[config.mk]
export PLATFORM = asap7
export DESIGN_NAME = dma_sync_fifo
export DESIGN_NICKNAME = d
export VERILOG_FILES = /design/src/rtl/dma_sync_fifo.sv
export SDC_FILE = /design/constraint.sdc
export NUM_CORES = 1
export LEC_CHECK = 0
export BUFFER_PORTS_ARGS = -buffer_cell BUFx2_ASAP7_75t_R
export CORE_ASPECT_RATIO = 1.1
export CORE_MARGIN = 1
export CORE_UTILIZATION = 40
export CORNER = WC
export CTS_BUF_LIST = BUFx4_ASAP7_75t_R
export CTS_CLUSTER_DIAMETER = 30
export DETAILED_ROUTE_END_ITERATION = 12
export HOLD_SLACK_MARGIN = 15.0
export PLACE_DENSITY = 0.58
export SLEW_MARGIN = 40
export SYNTH_ARGS = -nofsm -noshare
export SYNTH_HDL_FRONTEND = slang
export SYNTH_SLANG_ARGS = --single-unit
export TNS_END_PERCENT = 20
[constraint.sdc]
# times in ps, capacitances in fF
create_clock -name clk -period 560 [get_ports clk]
set_input_delay 28 -clock clk [delete_from_list [all_inputs] [get_ports clk]]
set_output_delay 28 -clock clk [all_outputs]
set_load 10 [all_outputs]
[src/rtl/dma_sync_fifo.sv]
// Single-clock DMA buffer FIFO with registered read data, programmable almost-flags,
// occupancy count and synchronous flush. Define FIFO_ERR_FLAGS_EN to build sticky overflow/underflow flags.
module dma_sync_fifo #(
  parameter int DATA_WIDTH = 32,
  parameter int ADDR_WIDTH = 4,
  parameter int AE_LEVEL   = 2,
  parameter int AF_LEVEL   = 14
) (
  input  logic                  clk,
  input  logic                  reset,
  input  logic                  clear,
  input  logic                  wr_en,
  input  logic [DATA_WIDTH-1:0] wr_data,
  output logic                  wr_ack,
  output logic                  full,
  output logic                  almost_full,
  input  logic                  rd_en,
  output logic [DATA_WIDTH-1:0] rd_data,
  output logic                  rd_valid,
  output logic                  empty,
  output logic                  almost_empty,
  output logic [ADDR_WIDTH:0]   level,
  output logic                  overflow,
  output logic                  underflow
);

  localparam int DEPTH = 1 << ADDR_WIDTH;
  localparam int LW    = ADDR_WIDTH + 1;

  localparam logic [LW-1:0]         DEPTH_L = LW'(DEPTH);
  localparam logic [LW-1:0]         AE_L    = LW'(AE_LEVEL);
  localparam logic [LW-1:0]         AF_L    = LW'(AF_LEVEL);
  localparam logic [LW-1:0]         LVL_ONE = LW'(1);
  localparam logic [ADDR_WIDTH-1:0] PTR_ONE = ADDR_WIDTH'(1);

  logic [DATA_WIDTH-1:0] mem_q [DEPTH];

  logic [ADDR_WIDTH-1:0] wr_ptr_q, wr_ptr_d;
  logic [ADDR_WIDTH-1:0] rd_ptr_q, rd_ptr_d;
  logic [LW-1:0]         level_q, level_d;
  logic [DATA_WIDTH-1:0] rd_data_q, rd_data_d;
  logic                  wr_ack_q, wr_ack_d;
  logic                  rd_valid_q, rd_valid_d;
  logic                  full_q, full_d;
  logic                  afull_q, afull_d;
  logic                  empty_q, empty_d;
  logic                  aempty_q, aempty_d;

  logic rd_accept;
  logic wr_accept;
  logic do_rd;
  logic do_wr;

  // A write is allowed at full when a read frees a slot on the same edge.
  always_comb begin
    rd_accept = rd_en && !empty_q;
    wr_accept = wr_en && (!full_q || rd_accept);
    do_rd     = rd_accept && !clear;
    do_wr     = wr_accept && !clear;

    wr_ptr_d  = wr_ptr_q;
    rd_ptr_d  = rd_ptr_q;
    level_d   = level_q;
    rd_data_d = rd_data_q;

    if (clear) begin
      wr_ptr_d = '0;
      rd_ptr_d = '0;
      level_d  = '0;
    end else begin
      if (do_wr) begin
        wr_ptr_d = wr_ptr_q + PTR_ONE;
      end
      if (do_rd) begin
        rd_ptr_d  = rd_ptr_q + PTR_ONE;
        rd_data_d = mem_q[rd_ptr_q];
      end
      unique case ({do_wr, do_rd})
        2'b10:   level_d = level_q + LVL_ONE;
        2'b01:   level_d = level_q - LVL_ONE;
        default: level_d = level_q;
      endcase
    end

    wr_ack_d   = do_wr;
    rd_valid_d = do_rd;

    // Status comes from the next level so it lines up with level after the edge.
    full_d   = (level_d == DEPTH_L);
    afull_d  = (level_d >= AF_L);
    empty_d  = (level_d == '0);
    aempty_d = (level_d <= AE_L);
  end

  always_ff @(posedge clk) begin
    if (do_wr) begin
      mem_q[wr_ptr_q] <= wr_data;
    end
  end

  always_ff @(posedge clk or posedge reset) begin
    if (reset) begin
      wr_ptr_q   <= '0;
      rd_ptr_q   <= '0;
      level_q    <= '0;
      rd_data_q  <= '0;
      wr_ack_q   <= 1'b0;
      rd_valid_q <= 1'b0;
      full_q     <= 1'b0;
      afull_q    <= 1'b0;
      empty_q    <= 1'b1;
      aempty_q   <= 1'b1;
    end else begin
      wr_ptr_q   <= wr_ptr_d;
      rd_ptr_q   <= rd_ptr_d;
      level_q    <= level_d;
      rd_data_q  <= rd_data_d;
      wr_ack_q   <= wr_ack_d;
      rd_valid_q <= rd_valid_d;
      full_q     <= full_d;
      afull_q    <= afull_d;
      empty_q    <= empty_d;
      aempty_q   <= aempty_d;
    end
  end

`ifdef FIFO_ERR_FLAGS_EN
  logic ovf_q, ovf_d;
  logic udf_q, udf_d;

  always_comb begin
    ovf_d = ovf_q;
    udf_d = udf_q;
    if (clear) begin
      ovf_d = 1'b0;
      udf_d = 1'b0;
    end else begin
      if (wr_en && full_q && !rd_accept) ovf_d = 1'b1;
      if (rd_en && empty_q)              udf_d = 1'b1;
    end
  end

  always_ff @(posedge clk or posedge reset) begin
    if (reset) begin
      ovf_q <= 1'b0;
      udf_q <= 1'b0;
    end else begin
      ovf_q <= ovf_d;
      udf_q <= udf_d;
    end
  end

  assign overflow  = ovf_q;
  assign underflow = udf_q;
`else
  assign overflow  = 1'b0;
  assign underflow = 1'b0;
`endif

  assign wr_ack       = wr_ack_q;
  assign rd_valid     = rd_valid_q;
  assign rd_data      = rd_data_q;
  assign level        = level_q;
  assign full         = full_q;
  assign almost_full  = afull_q;
  assign empty        = empty_q;
  assign almost_empty = aempty_q;

endmodule

==> results of run 1 <==
==> power breakdown <==
| group | internal [W] | total, W | switching (W) |
|---|---|---|---|
| Combinational | 0.000394 | 0.000845 | 0.000447 |
| Sequential | 0.00117 | 0.00124 | 0.0000761 |
| Clock | 0.000382 | 0.000712 | 0.000330 |
| Total | 0.00194 | 0.00280 | 0.000853 |
==> final timing paths <==
check | from | end | slack, ps
max | empty$_DFF_PP1_ | mem_q[13][7]$_DFFE_PP_ | 31
min | clear | rd_ptr_q[1]$_DFFE_PP0P_ | 34
max reg2reg | empty$_DFF_PP1_ | mem_q[13][7]$_DFFE_PP_ | 31
min reg2reg | mem_q[1][3]$_DFFE_PP_ | mem_q[1][3]$_DFFE_PP_ | 97
max in group asynchronous | reset | empty$_DFF_PP1_ | 429
min in group asynchronous | reset | level[1]$_DFF_PP0_ | 48
==> per-stage QoR <==
step	total power (W)	instances	util, %
finish	0.00280	3574	44.1
floorplan	0.00198	3028	-
detailed placement	0.00210	3229	40.9
CTS	0.00281	3572	44.0
global route	0.00289	3574	44.1
global placement	0.00209	3229	40.9
==> layout by cell type, fill, tap and decap left out, types with 3 or more instances in the layout <==
cell type      n
DFFHQNx1     512
AO21x1       457
NAND2x1      363
NOR2x1       357
BUFx2        288
INVx1        276
OA211x2      226
OA21x2       162
BUFx4        153
OR3x1        104
DFFASRHQNx1   51
TIEHIx1       51
AND2x2        46
AND3x1        46
OAI21x1       36
BUFx6f        34
AO32x1        33
BUFx3         17
INVx2         12
BUFx5          8
OR5x1          5
AND4x1         5
INVx4          4
XNOR2x2        3
AO221x1        3
==> cell families (layout without fill, tap and decap cells) <==
logic type               Yosys count  count (layout)
AND/OR/NAND/NOR                  935             935
AO/OA/AOI/OAI                    925             925
flip-flops                       563             563
buffers and inverters            547             795
XOR/XNOR                           4               4
other                              2              53
adder cells (fa/ha/maj)            1               1
==> state kept, by name, indices dropped and copies added (netlist names) <==
name          flops
almost_empty      1
almost_full       1
empty             1
full              1
level             5
mem_q           512
rd_data          32
rd_ptr_q          4
rd_valid          1
wr_ack            1
wr_ptr_q          4
==> cells in the mapped netlist <==
cell type | count | area, µm²
AOI211x1 | 1 | 0.175
AO31x2 | 2 | 0.467
AND3x4 | 1 | 0.204
BUFx3 | 33 | 2.89
NAND3x1 | 2 | 0.321
BUFx4f | 4 | 0.467
XOR2x2 | 1 | 0.160
TIEHIx1 | 1 | 0.0437
AND2x2 | 46 | 4.02
NAND2x1 | 363 | 31.8
FAx1 | 1 | 0.204
OA31x2 | 2 | 0.437
TIELOx1 | 1 | 0.0437
AO21x1 | 457 | 40.0
DFFASRHQNx1 | 51 | 19.3
XNOR2x2 | 3 | 0.481
AND4x1 | 5 | 0.510
OR5x1 | 5 | 0.583
OA211x2 | 226 | 26.4
OR3x1 | 104 | 9.10
OAI21x1 | 36 | 4.20
AND5x1 | 2 | 0.233
INVx4 | 1 | 0.0875
AND3x1 | 46 | 4.02
OR2x2 | 2 | 0.175
AO221x1 | 3 | 0.437
AO32x1 | 33 | 3.85
DFFHQNx1 | 512 | 149
AOI21x1 | 1 | 0.117
BUFx6f | 4 | 0.583
NOR2x1 | 357 | 31.2
AO211x2 | 2 | 0.467
OA21x2 | 162 | 16.5
BUFx2 | 223 | 16.3
OR4x1 | 2 | 0.204
INVx1 | 282 | 12.3
==> tightest hold or removal path, stage by stage <==
cell and delay [ps]:
BUFx2 19, BUFx2 22, BUFx2 22, BUFx2 27
BUFx2 27, BUFx2 30, NOR2x1 17, BUFx2 26
==> area by class of cell <==
| type | instances | share of cell area [%] |
|---|---|---|
| tie | 53 | 0.560 |
| clock inverter | 10 | 0.152 |
| inverter | 283 | 3.04 |
| clock buffer | 153 | 3.77 |
| multi-input combinational | 1865 | 42.6 |
| sequential | 563 | 40.8 |
| tap | 298 | 2.10 |
| timing repair buffer | 349 | 7.01 |
==> per-layer routing <==
metal / vias to the layer above / GRT usage [%] / part of all wire [%]
M3: 1134 / 19.4 / 50
M1: 10279 / - / -
M7: - / 0 / 0
M5: 0 / 1.75 / 2.2
M2: 14671 / 22.4 / 41
M6: 0 / 0 / 0
M4: 207 / 1.84 / 7.4
==> impl_metrics.tcl, run 1 <==
set metrics [dict create \
    ys_seq_area_share_pct 44.7 \
    fin_skew_ps 12.9 \
    m3WireLength_mm 4.14 \
    vias 26291 \
    path_delay_family "simple AND/OR/NAND/NOR gates" \
    synth_xor_area_share_pct 0.170 \
    synth_cell_types 36 \
    hold_buffers 180 \
    track_usage_pct 9.35 \
    postCtsSetupBuffers 0 \
    fin_setup_tns_ps 0 \
    firstDrtPassIters 4 \
    multi_input_area_um2 176 \
    max_cap_viol_count 0 \
    tightest_slew_ps 185 \
    numCtsBuffers 99 \
    path_class "flip-flop to flip-flop" \
    synthAdderAreaFrac_pct 0.0541 \
    start_kind "flip-flop" \
    wirelength_mm 8.35 \
    dieArea_um2 1070 \
    path_buf_inv 3 \
    num_rows 119 \
    arrival_ps 680 \
    fin_ws_ps 31.3 \
    initial_core_util_pct 40.2 \
    synth_cells 2977 \
    report.final.slew_viol_count 0 \
    fin_area_um2 414 \
    synth_comb_area_leader "compound AO/OA/AOI/OAI gates" \
    cts_tree "built" \
    fillers 4760 \
    hold_viol 0 \
    pre_cts_ws_ps 54.7 \
    synth-compound-area-share_pct 24.6 \
    synth_simple_gate_area_share_pct 21.8 \
    clockRootBuffer "BUFx4" \
    reg2regPathDepth 8 \
    holdPathStages 8 \
    wl_m4_um 614 \
    port-buffer-count 79 \
    cts_sinks 563 \
    io_pins 82 \
    ant_nets 0 \
    syn_to_final_growth_pct 9.57 \
    p_leak_nw 5100 \
    crit_chain "BUFx2 > AO21x1 > AND4x1 > AND3x1 > BUFx2 > NOR2x1 > AO21x1 > BUFx2" \
    coreArea_um2 939 \
    crit_top_cell "BUFx2" \
    ys_warn_count 1 \
    grt_start_max_net_pins 65 \
    outcome "complete, no violations" \
    clk_latency_ps 164 \
    avgSynthCellArea_um2 0.127 \
    cpMaxStageDelayCell "BUFx2" \
    die_h_um 34.2 \
    holdWs_ps 33.8 \
    gr-total-overflow 0 \
    hpwl_mm 4.87 \
    worstPathRequired_ps 711 \
    setup_viol 0 \
    placed_area_um2 384 \
    cellPowerDensity_nw_per_um2 6770 \
    ys_ff_latch 563 \
    cts.htree.levels 3 \
    max_stage_delay_ps 88 \
    drcViolationCount 0 \
    grt_pass1_vias 24206 \
    syn_area_um2 378 \
    grt_pass1_wl_mm 12.9 \
    vias_per_cell 7.36 \
    vdd.ir_drop.worst_mv 1.84 \
    die_w_um 31.3 \
    wl_m2_mm 3.41 \
    slew_headroom_pct 42.3 \
    crit_cells 8 \
    cp_max_fo 20 \
    drive_gt1_share_pct 29.5 \
    hold_class "input port to flip-flop" \
    end_kind "flip-flop" \
    seq_area_um2 169 \
    layout_worst_path_cycle_share_pct 94.4 \
    rsz0062_at_grt "false" \
    wire_per_inst_um 2.34 \
    gp_congestion 0.555 \
    fmax_mhz 1890 \
    min_period_ps 529 \
    first_iter_violations 473 \
    nNetsFinal 3252 \
    path_clk_slew_ps 27 \
    cts_max_path_buffers 3 \
    antenna_cells 0 \
]
Note: power is estimated with default switching activity, not from simulation.
==> inputs of run 2 (changes only) <==
--- a/config.mk
+++ b/config.mk
@@ -5,7 +5,7 @@
 export SDC_FILE = /design/constraint.sdc
 export NUM_CORES = 1
 export LEC_CHECK = 0
-export BUFFER_PORTS_ARGS = -buffer_cell BUFx2_ASAP7_75t_R
+export BUFFER_PORTS_ARGS = -buffer_cell BUFx4_ASAP7_75t_R
 export CORE_ASPECT_RATIO = 1.1
 export CORE_MARGIN = 1
 export CORE_UTILIZATION = 40
==> impl_metrics.tcl, run 2 (synthesis results as in run 1) <==
set metrics [dict create \
    cts_tree "built" \
    num_rows 119 \
    fmax_mhz 1870 \
    numCtsBuffers 98 \
    clk_latency_ps 164 \
    die_w_um 31.3 \
    layout_worst_path_cycle_share_pct 95.5 \
    gr-total-overflow 0 \
    max_cap_viol_count 0 \
    hold_viol 0 \
    end_kind "flip-flop" \
    vias 26207 \
    drcViolationCount 0 \
    firstDrtPassIters 4 \
    grt_pass1_vias 24057 \
    syn_to_final_growth_pct 10.6 \
    grt_pass1_wl_mm 12.6 \
    power.internal_w 0.00197 \
    hold_class "input port to flip-flop" \
    dieArea_um2 1070 \
    worstPathRequired_ps 715 \
    final_cell_mix "DFFHQNx1 (512), AO21x1 (457), NAND2x1 (363)" \
    initial_core_util_pct 40.2 \
    vias_per_cell 7.33 \
    p_comb_share_pct 30.6 \
    cts_max_path_buffers 3 \
    groute.layer.m3.usage_pct 18.5 \
    first_iter_violations 632 \
    p_sw_share_pct 30.2 \
    drive_gt1_share_pct 29.5 \
    largest_register_ffs 512 \
    netSwitchingPower_w 0.000855 \
    nNetsFinal 3246 \
    outcome "complete, no violations" \
    antenna_cells 0 \
    gr-usage-m4_pct 2.01 \
    vdd.ir_drop.worst_mv 1.92 \
    use_m2_pct 21.8 \
    start_kind "flip-flop" \
    clockRootBuffer "BUFx4" \
    fin_skew_ps 11.9 \
    rsz0062_at_grt "false" \
    hpwl_mm 4.77 \
    die_h_um 34.2 \
    fin_setup_tns_ps 0 \
    coreArea_um2 939 \
    cts.htree.levels 3 \
    layout_commonest_cell "DFFHQNx1" \
    path_clk_slew_ps 28 \
    gr-max-usage-layer "M2" \
    io_pins 82 \
    seqPwrFrac_pct 44.0 \
    wirelength_mm 8.19 \
    p_leak_nw 5220 \
    path_class "flip-flop to flip-flop" \
    arrival_ps 690 \
    cp_max_fo 64 \
    tightest_slew_ps 185 \
    top_register "mem_q" \
    report.final.slew_viol_count 0 \
    grt_start_max_net_pins 75 \
    holdWs_ps 31.6 \
    cellPowerDensity_nw_per_um2 6780 \
    track_usage_pct 9.06 \
    postCtsSetupBuffers 0 \
    cts_sinks 563 \
    ant_nets 0 \
    gp_congestion 0.546 \
    wire_per_inst_um 2.29 \
    p_clk_share_pct 25.5 \
    min_period_ps 535 \
    setup_viol 0 \
    port-buffer-count 79 \
    slew_headroom_pct 42.1 \
]
-- run 2: changes by cell type in the layout (fill, tap and decap cells not counted) --
cell,delta
BUFx4,+81
INVx2,+4
BUFx5,+1
AND4x1,-1
BUFx10,+4
BUFx6f,-4
BUFx2,-85
BUFx3,-6
BUFx12,+1
BUFx12f,+4
AND4x2,+1
BUFx16f,+1
-- run 2: worst paths after layout --
check | from | endpoint | slack, ps | depth (start not counted)
min | wr_data[31] | mem_q[8][31]$_DFFE_PP_ | 32 | 5
max | empty$_DFF_PP1_ | mem_q[0][6]$_DFFE_PP_ | 25 | 8
min in group asynchronous | reset | level[1]$_DFF_PP0_ | 55 | 8
max in group asynchronous | reset | empty$_DFF_PP1_ | 425 | 8
min reg2reg | mem_q[1][3]$_DFFE_PP_ | mem_q[1][3]$_DFFE_PP_ | 97 | 2
max reg2reg | empty$_DFF_PP1_ | mem_q[0][6]$_DFFE_PP_ | 25 | 8
-- run 2: worst max-delay path, cell delays in order, from the launching register on --
cell and delay (ps):
DFFASRHQNx1 87, BUFx2 38, AO21x1 50, AND5x1 92, AND3x1 51, BUFx6f 84
NOR2x1 39, AO21x1 39, BUFx2 30
-- run 2: timing repair --
action | CTS | global route
endpoints found under the hold margin | 581 | 78
hold buffers | 173 | 8
setup endpoints to repair | 0 | 1
-- run 2: area by class of cell --
class / instances / area [µm²]
Clock buffer: 155 / 15.8
Timing Repair Buffer: 344 / 32.3
Fill cell: 4775 / 521
Inverter: 283 / 12.6
Tie cell: 53 / 2.32
Sequential cell: 563 / 169
Tap cell: 298 / 8.69
Clock inverter: 14 / 0.860
Multi-Input combinational cell: 1865 / 176
-- run 2: power by group through the flow --
stage / clock, W / sequential (W) / combinational, W
detailed placement: 0 / 0.00128 / 0.000842
global route: 0.000769 / 0.00125 / 0.000905
global placement: 0 / 0.00128 / 0.000834
floorplan: 0 / 0.00127 / 0.000714
finish: 0.000720 / 0.00124 / 0.000864
CTS: 0.000731 / 0.00124 / 0.000864
-- run 2: layer usage --
metal	part of all wire, %	wire length, µm	up-vias
M3	48	3960	1158
M5	2.2	180	4
M4	7.9	650	196
M6	0	0	0
M7	0	0	-
M2	41	3400	14575
M1	-	-	10274
-- run 2: through the flow --
step | worst slack [ps] | utilization (%) | cell area, µm² | total power (W) | cells
after CTS | 29.2 | 44.1 | 414 | 0.00284 | 3554
after global placement | 56.7 | 40.9 | 384 | 0.00211 | 3210
after global routing | 3.70 | 44.5 | 417 | 0.00292 | 3575
after floorplan | 12.4 | - | 380 | 0.00198 | 3028
final | 25.2 | 44.5 | 417 | 0.00283 | 3575
after detailed placement | 52.9 | 41.0 | 385 | 0.00212 | 3212
==> inputs of run 3 (changes only) <==
--- a/config.mk
+++ b/config.mk
@@ -6,15 +6,16 @@
 export NUM_CORES = 1
 export LEC_CHECK = 0
 export BUFFER_PORTS_ARGS = -buffer_cell BUFx4_ASAP7_75t_R
+export CAP_MARGIN = 20
 export CORE_ASPECT_RATIO = 1.1
 export CORE_MARGIN = 1
-export CORE_UTILIZATION = 40
+export CORE_UTILIZATION = 45
 export CORNER = WC
 export CTS_BUF_LIST = BUFx4_ASAP7_75t_R
 export CTS_CLUSTER_DIAMETER = 30
 export DETAILED_ROUTE_END_ITERATION = 12
 export HOLD_SLACK_MARGIN = 15.0
-export PLACE_DENSITY = 0.58
+export PLACE_DENSITY = 0.63
 export SLEW_MARGIN = 40
 export SYNTH_ARGS = -nofsm -noshare
 export SYNTH_HDL_FRONTEND = slang
==> impl_metrics.tcl, run 3 (synthesis results as in run 1) <==
set metrics [dict create \
    fillers 4164 \
    numCtsBuffers 97 \
    hold_class "input port to flip-flop" \
    path_class "flip-flop to flip-flop" \
    report.final.slew_viol_count 0 \
    max_stage_delay_ps 88 \
    tightest_slew_ps 174 \
    layout_worst_path_cycle_share_pct 94.5 \
    top_register "mem_q" \
    wl_m4_um 703 \
    p_leak_nw 5150 \
    port-buffer-count 79 \
    num_rows 112 \
    path_clk_slew_ps 27 \
    p_comb_share_pct 30.5 \
    arrival_ps 679 \
    cts.htree.levels 3 \
    antenna_cells 0 \
    layout_commonest_cell "DFFHQNx1" \
    largest_register_ffs 512 \
    firstDrtPassIters 4 \
    pre_cts_ws_ps 54.8 \
    max_cap_viol_count 0 \
    vias 26101 \
    grt_pass1_wl_mm 12.5 \
    seqPwrFrac_pct 44.1 \
    fin_ws_ps 30.6 \
    worstPathRequired_ps 710 \
    crit_chain "BUFx2 > AO21x1 > AND4x1 > AND3x1 > BUFx6f > NOR2x1 > AO21x1 > BUFx2" \
    io_pins 82 \
    gp_congestion 0.550 \
    dieArea_um2 959 \
    wl_m2_mm 3.20 \
    nNetsFinal 3231 \
    outcome "complete, no violations" \
    drcViolationCount 0 \
    grt_start_max_net_pins 67 \
    clockRootBuffer "BUFx4" \
    fin_skew_ps 12.4 \
    gr-total-overflow 0 \
    fin_setup_tns_ps 0 \
    holdPathStages 6 \
    cpMaxStageDelayCell "DFFASRHQNx1" \
    p_sw_share_pct 30.2 \
    cellPowerDensity_nw_per_um2 6800 \
    final_cell_mix "DFFHQNx1 (512), AO21x1 (457), NAND2x1 (363)" \
    initial_core_util_pct 45.3 \
    vdd.ir_drop.worst_mv 2.04 \
    reg2regPathDepth 8 \
    wirelength_mm 8.04 \
    drive_gt1_share_pct 29.2 \
    cts_max_path_buffers 3 \
    die_h_um 32.4 \
    fmax_mhz 1890 \
    p_clk_share_pct 25.4 \
    syn_to_final_growth_pct 9.80 \
    power.internal_w 0.00196 \
    grt_pass1_vias 24213 \
    die_w_um 29.6 \
    m3WireLength_mm 3.94 \
    start_kind "flip-flop" \
    postCtsSetupBuffers 0 \
    track_usage_pct 10.1 \
    setup_viol 0 \
    cts_tree "built" \
    coreArea_um2 833 \
    min_period_ps 529 \
    end_kind "flip-flop" \
    hpwl_mm 4.70 \
    hold_buffers 163 \
    top_layer "M5" \
    vias_per_cell 7.37 \
    wire_per_inst_um 2.27 \
    ctsResizeCount 0 \
    cts_sinks 563 \
    rsz0062_at_grt "false" \
    ant_nets 0 \
    slew_headroom_pct 45.6 \
    hold_viol 0 \
    first_iter_violations 564 \
    clk_latency_ps 161 \
    netSwitchingPower_w 0.000851 \
    cp_max_fo 44 \
]
## run 3: changes by cell type in the layout (fill, tap and decap cells not counted), moves of 2 or more
| cell | previous run | this run |
|---|---|---|
| BUFx5 | 9 | 7 |
| BUFx2 | 203 | 195 |
| INVx4 | 4 | 2 |
| BUFx3 | 11 | 14 |
| BUFx10 | 4 | 0 |
| BUFx12f | 4 | 1 |
## run 3: path summary, 6_finish.rpt
check	start	to	slack (ps)
worst min-delay path	rd_en	rd_ptr_q[0]$_DFFE_PP0P_	30
max in group asynchronous	reset	rd_data[20]$_DFFE_PP0P_	365
worst min register to register	mem_q[1][26]$_DFFE_PP_	mem_q[1][26]$_DFFE_PP_	97
worst max-delay path	empty$_DFF_PP1_	mem_q[13][20]$_DFFE_PP_	31
min in group asynchronous	reset	wr_ack$_DFF_PP0_	40
worst max register to register	empty$_DFF_PP1_	mem_q[13][20]$_DFFE_PP_	31
## run 3: per-stage QoR
step / utilization, % / power, W / area [µm²] / std cells / hold slack, ps
6_report: 49.8 / 0.00282 / 415 / 3542 / 29.7
5_1_grt: 49.8 / 0.00291 / 415 / 3542 / 14.4
4_1_cts: 49.6 / 0.00283 / 413 / 3530 / 15.7
3_5_place_dp: 46.2 / 0.00212 / 384 / 3200 / 65.6
3_3_place_gp: 46.1 / 0.00211 / 384 / 3198 / 78.4
2_1_floorplan: - / 0.00198 / 380 / 3028 / 40.7
## run 3: metal layers
metal  vias up  track usage (%)
M7           -                0
M6           0                0
M5           0             2.21
M4         180             2.38
M3        1241             20.9
M2       14437             23.5
M1       10243                -
## run 3: layout make-up
class	count	area, µm²	share of cell area [%]
clock buffer	155	15.8	3.82
clock inverter	12	0.714	0.172
inverter	283	12.6	3.03
multi-input combinational	1865	176	42.5
sequential	563	169	40.7
tap	281	8.19	1.98
tie	53	2.32	0.559
timing repair buffer	330	30.1	7.26
## run 3: critical path: cells and delay by family, from the launching register on
kind	cells	cell delay, ps
compound gates	2	89
buf+inv	3	131
flops	1	88
simple gates	3	174
## run 3: power by group through the flow
stage | clock network, W | registers [W] | logic [W]
finish | 0.000717 | 0.00124 | 0.000860
global route | 0.000760 | 0.00125 | 0.000899
CTS | 0.000724 | 0.00124 | 0.000858
detailed placement | 0 | 0.00128 | 0.000840
global placement | 0 | 0.00127 | 0.000833
floorplan | 0 | 0.00127 | 0.000714
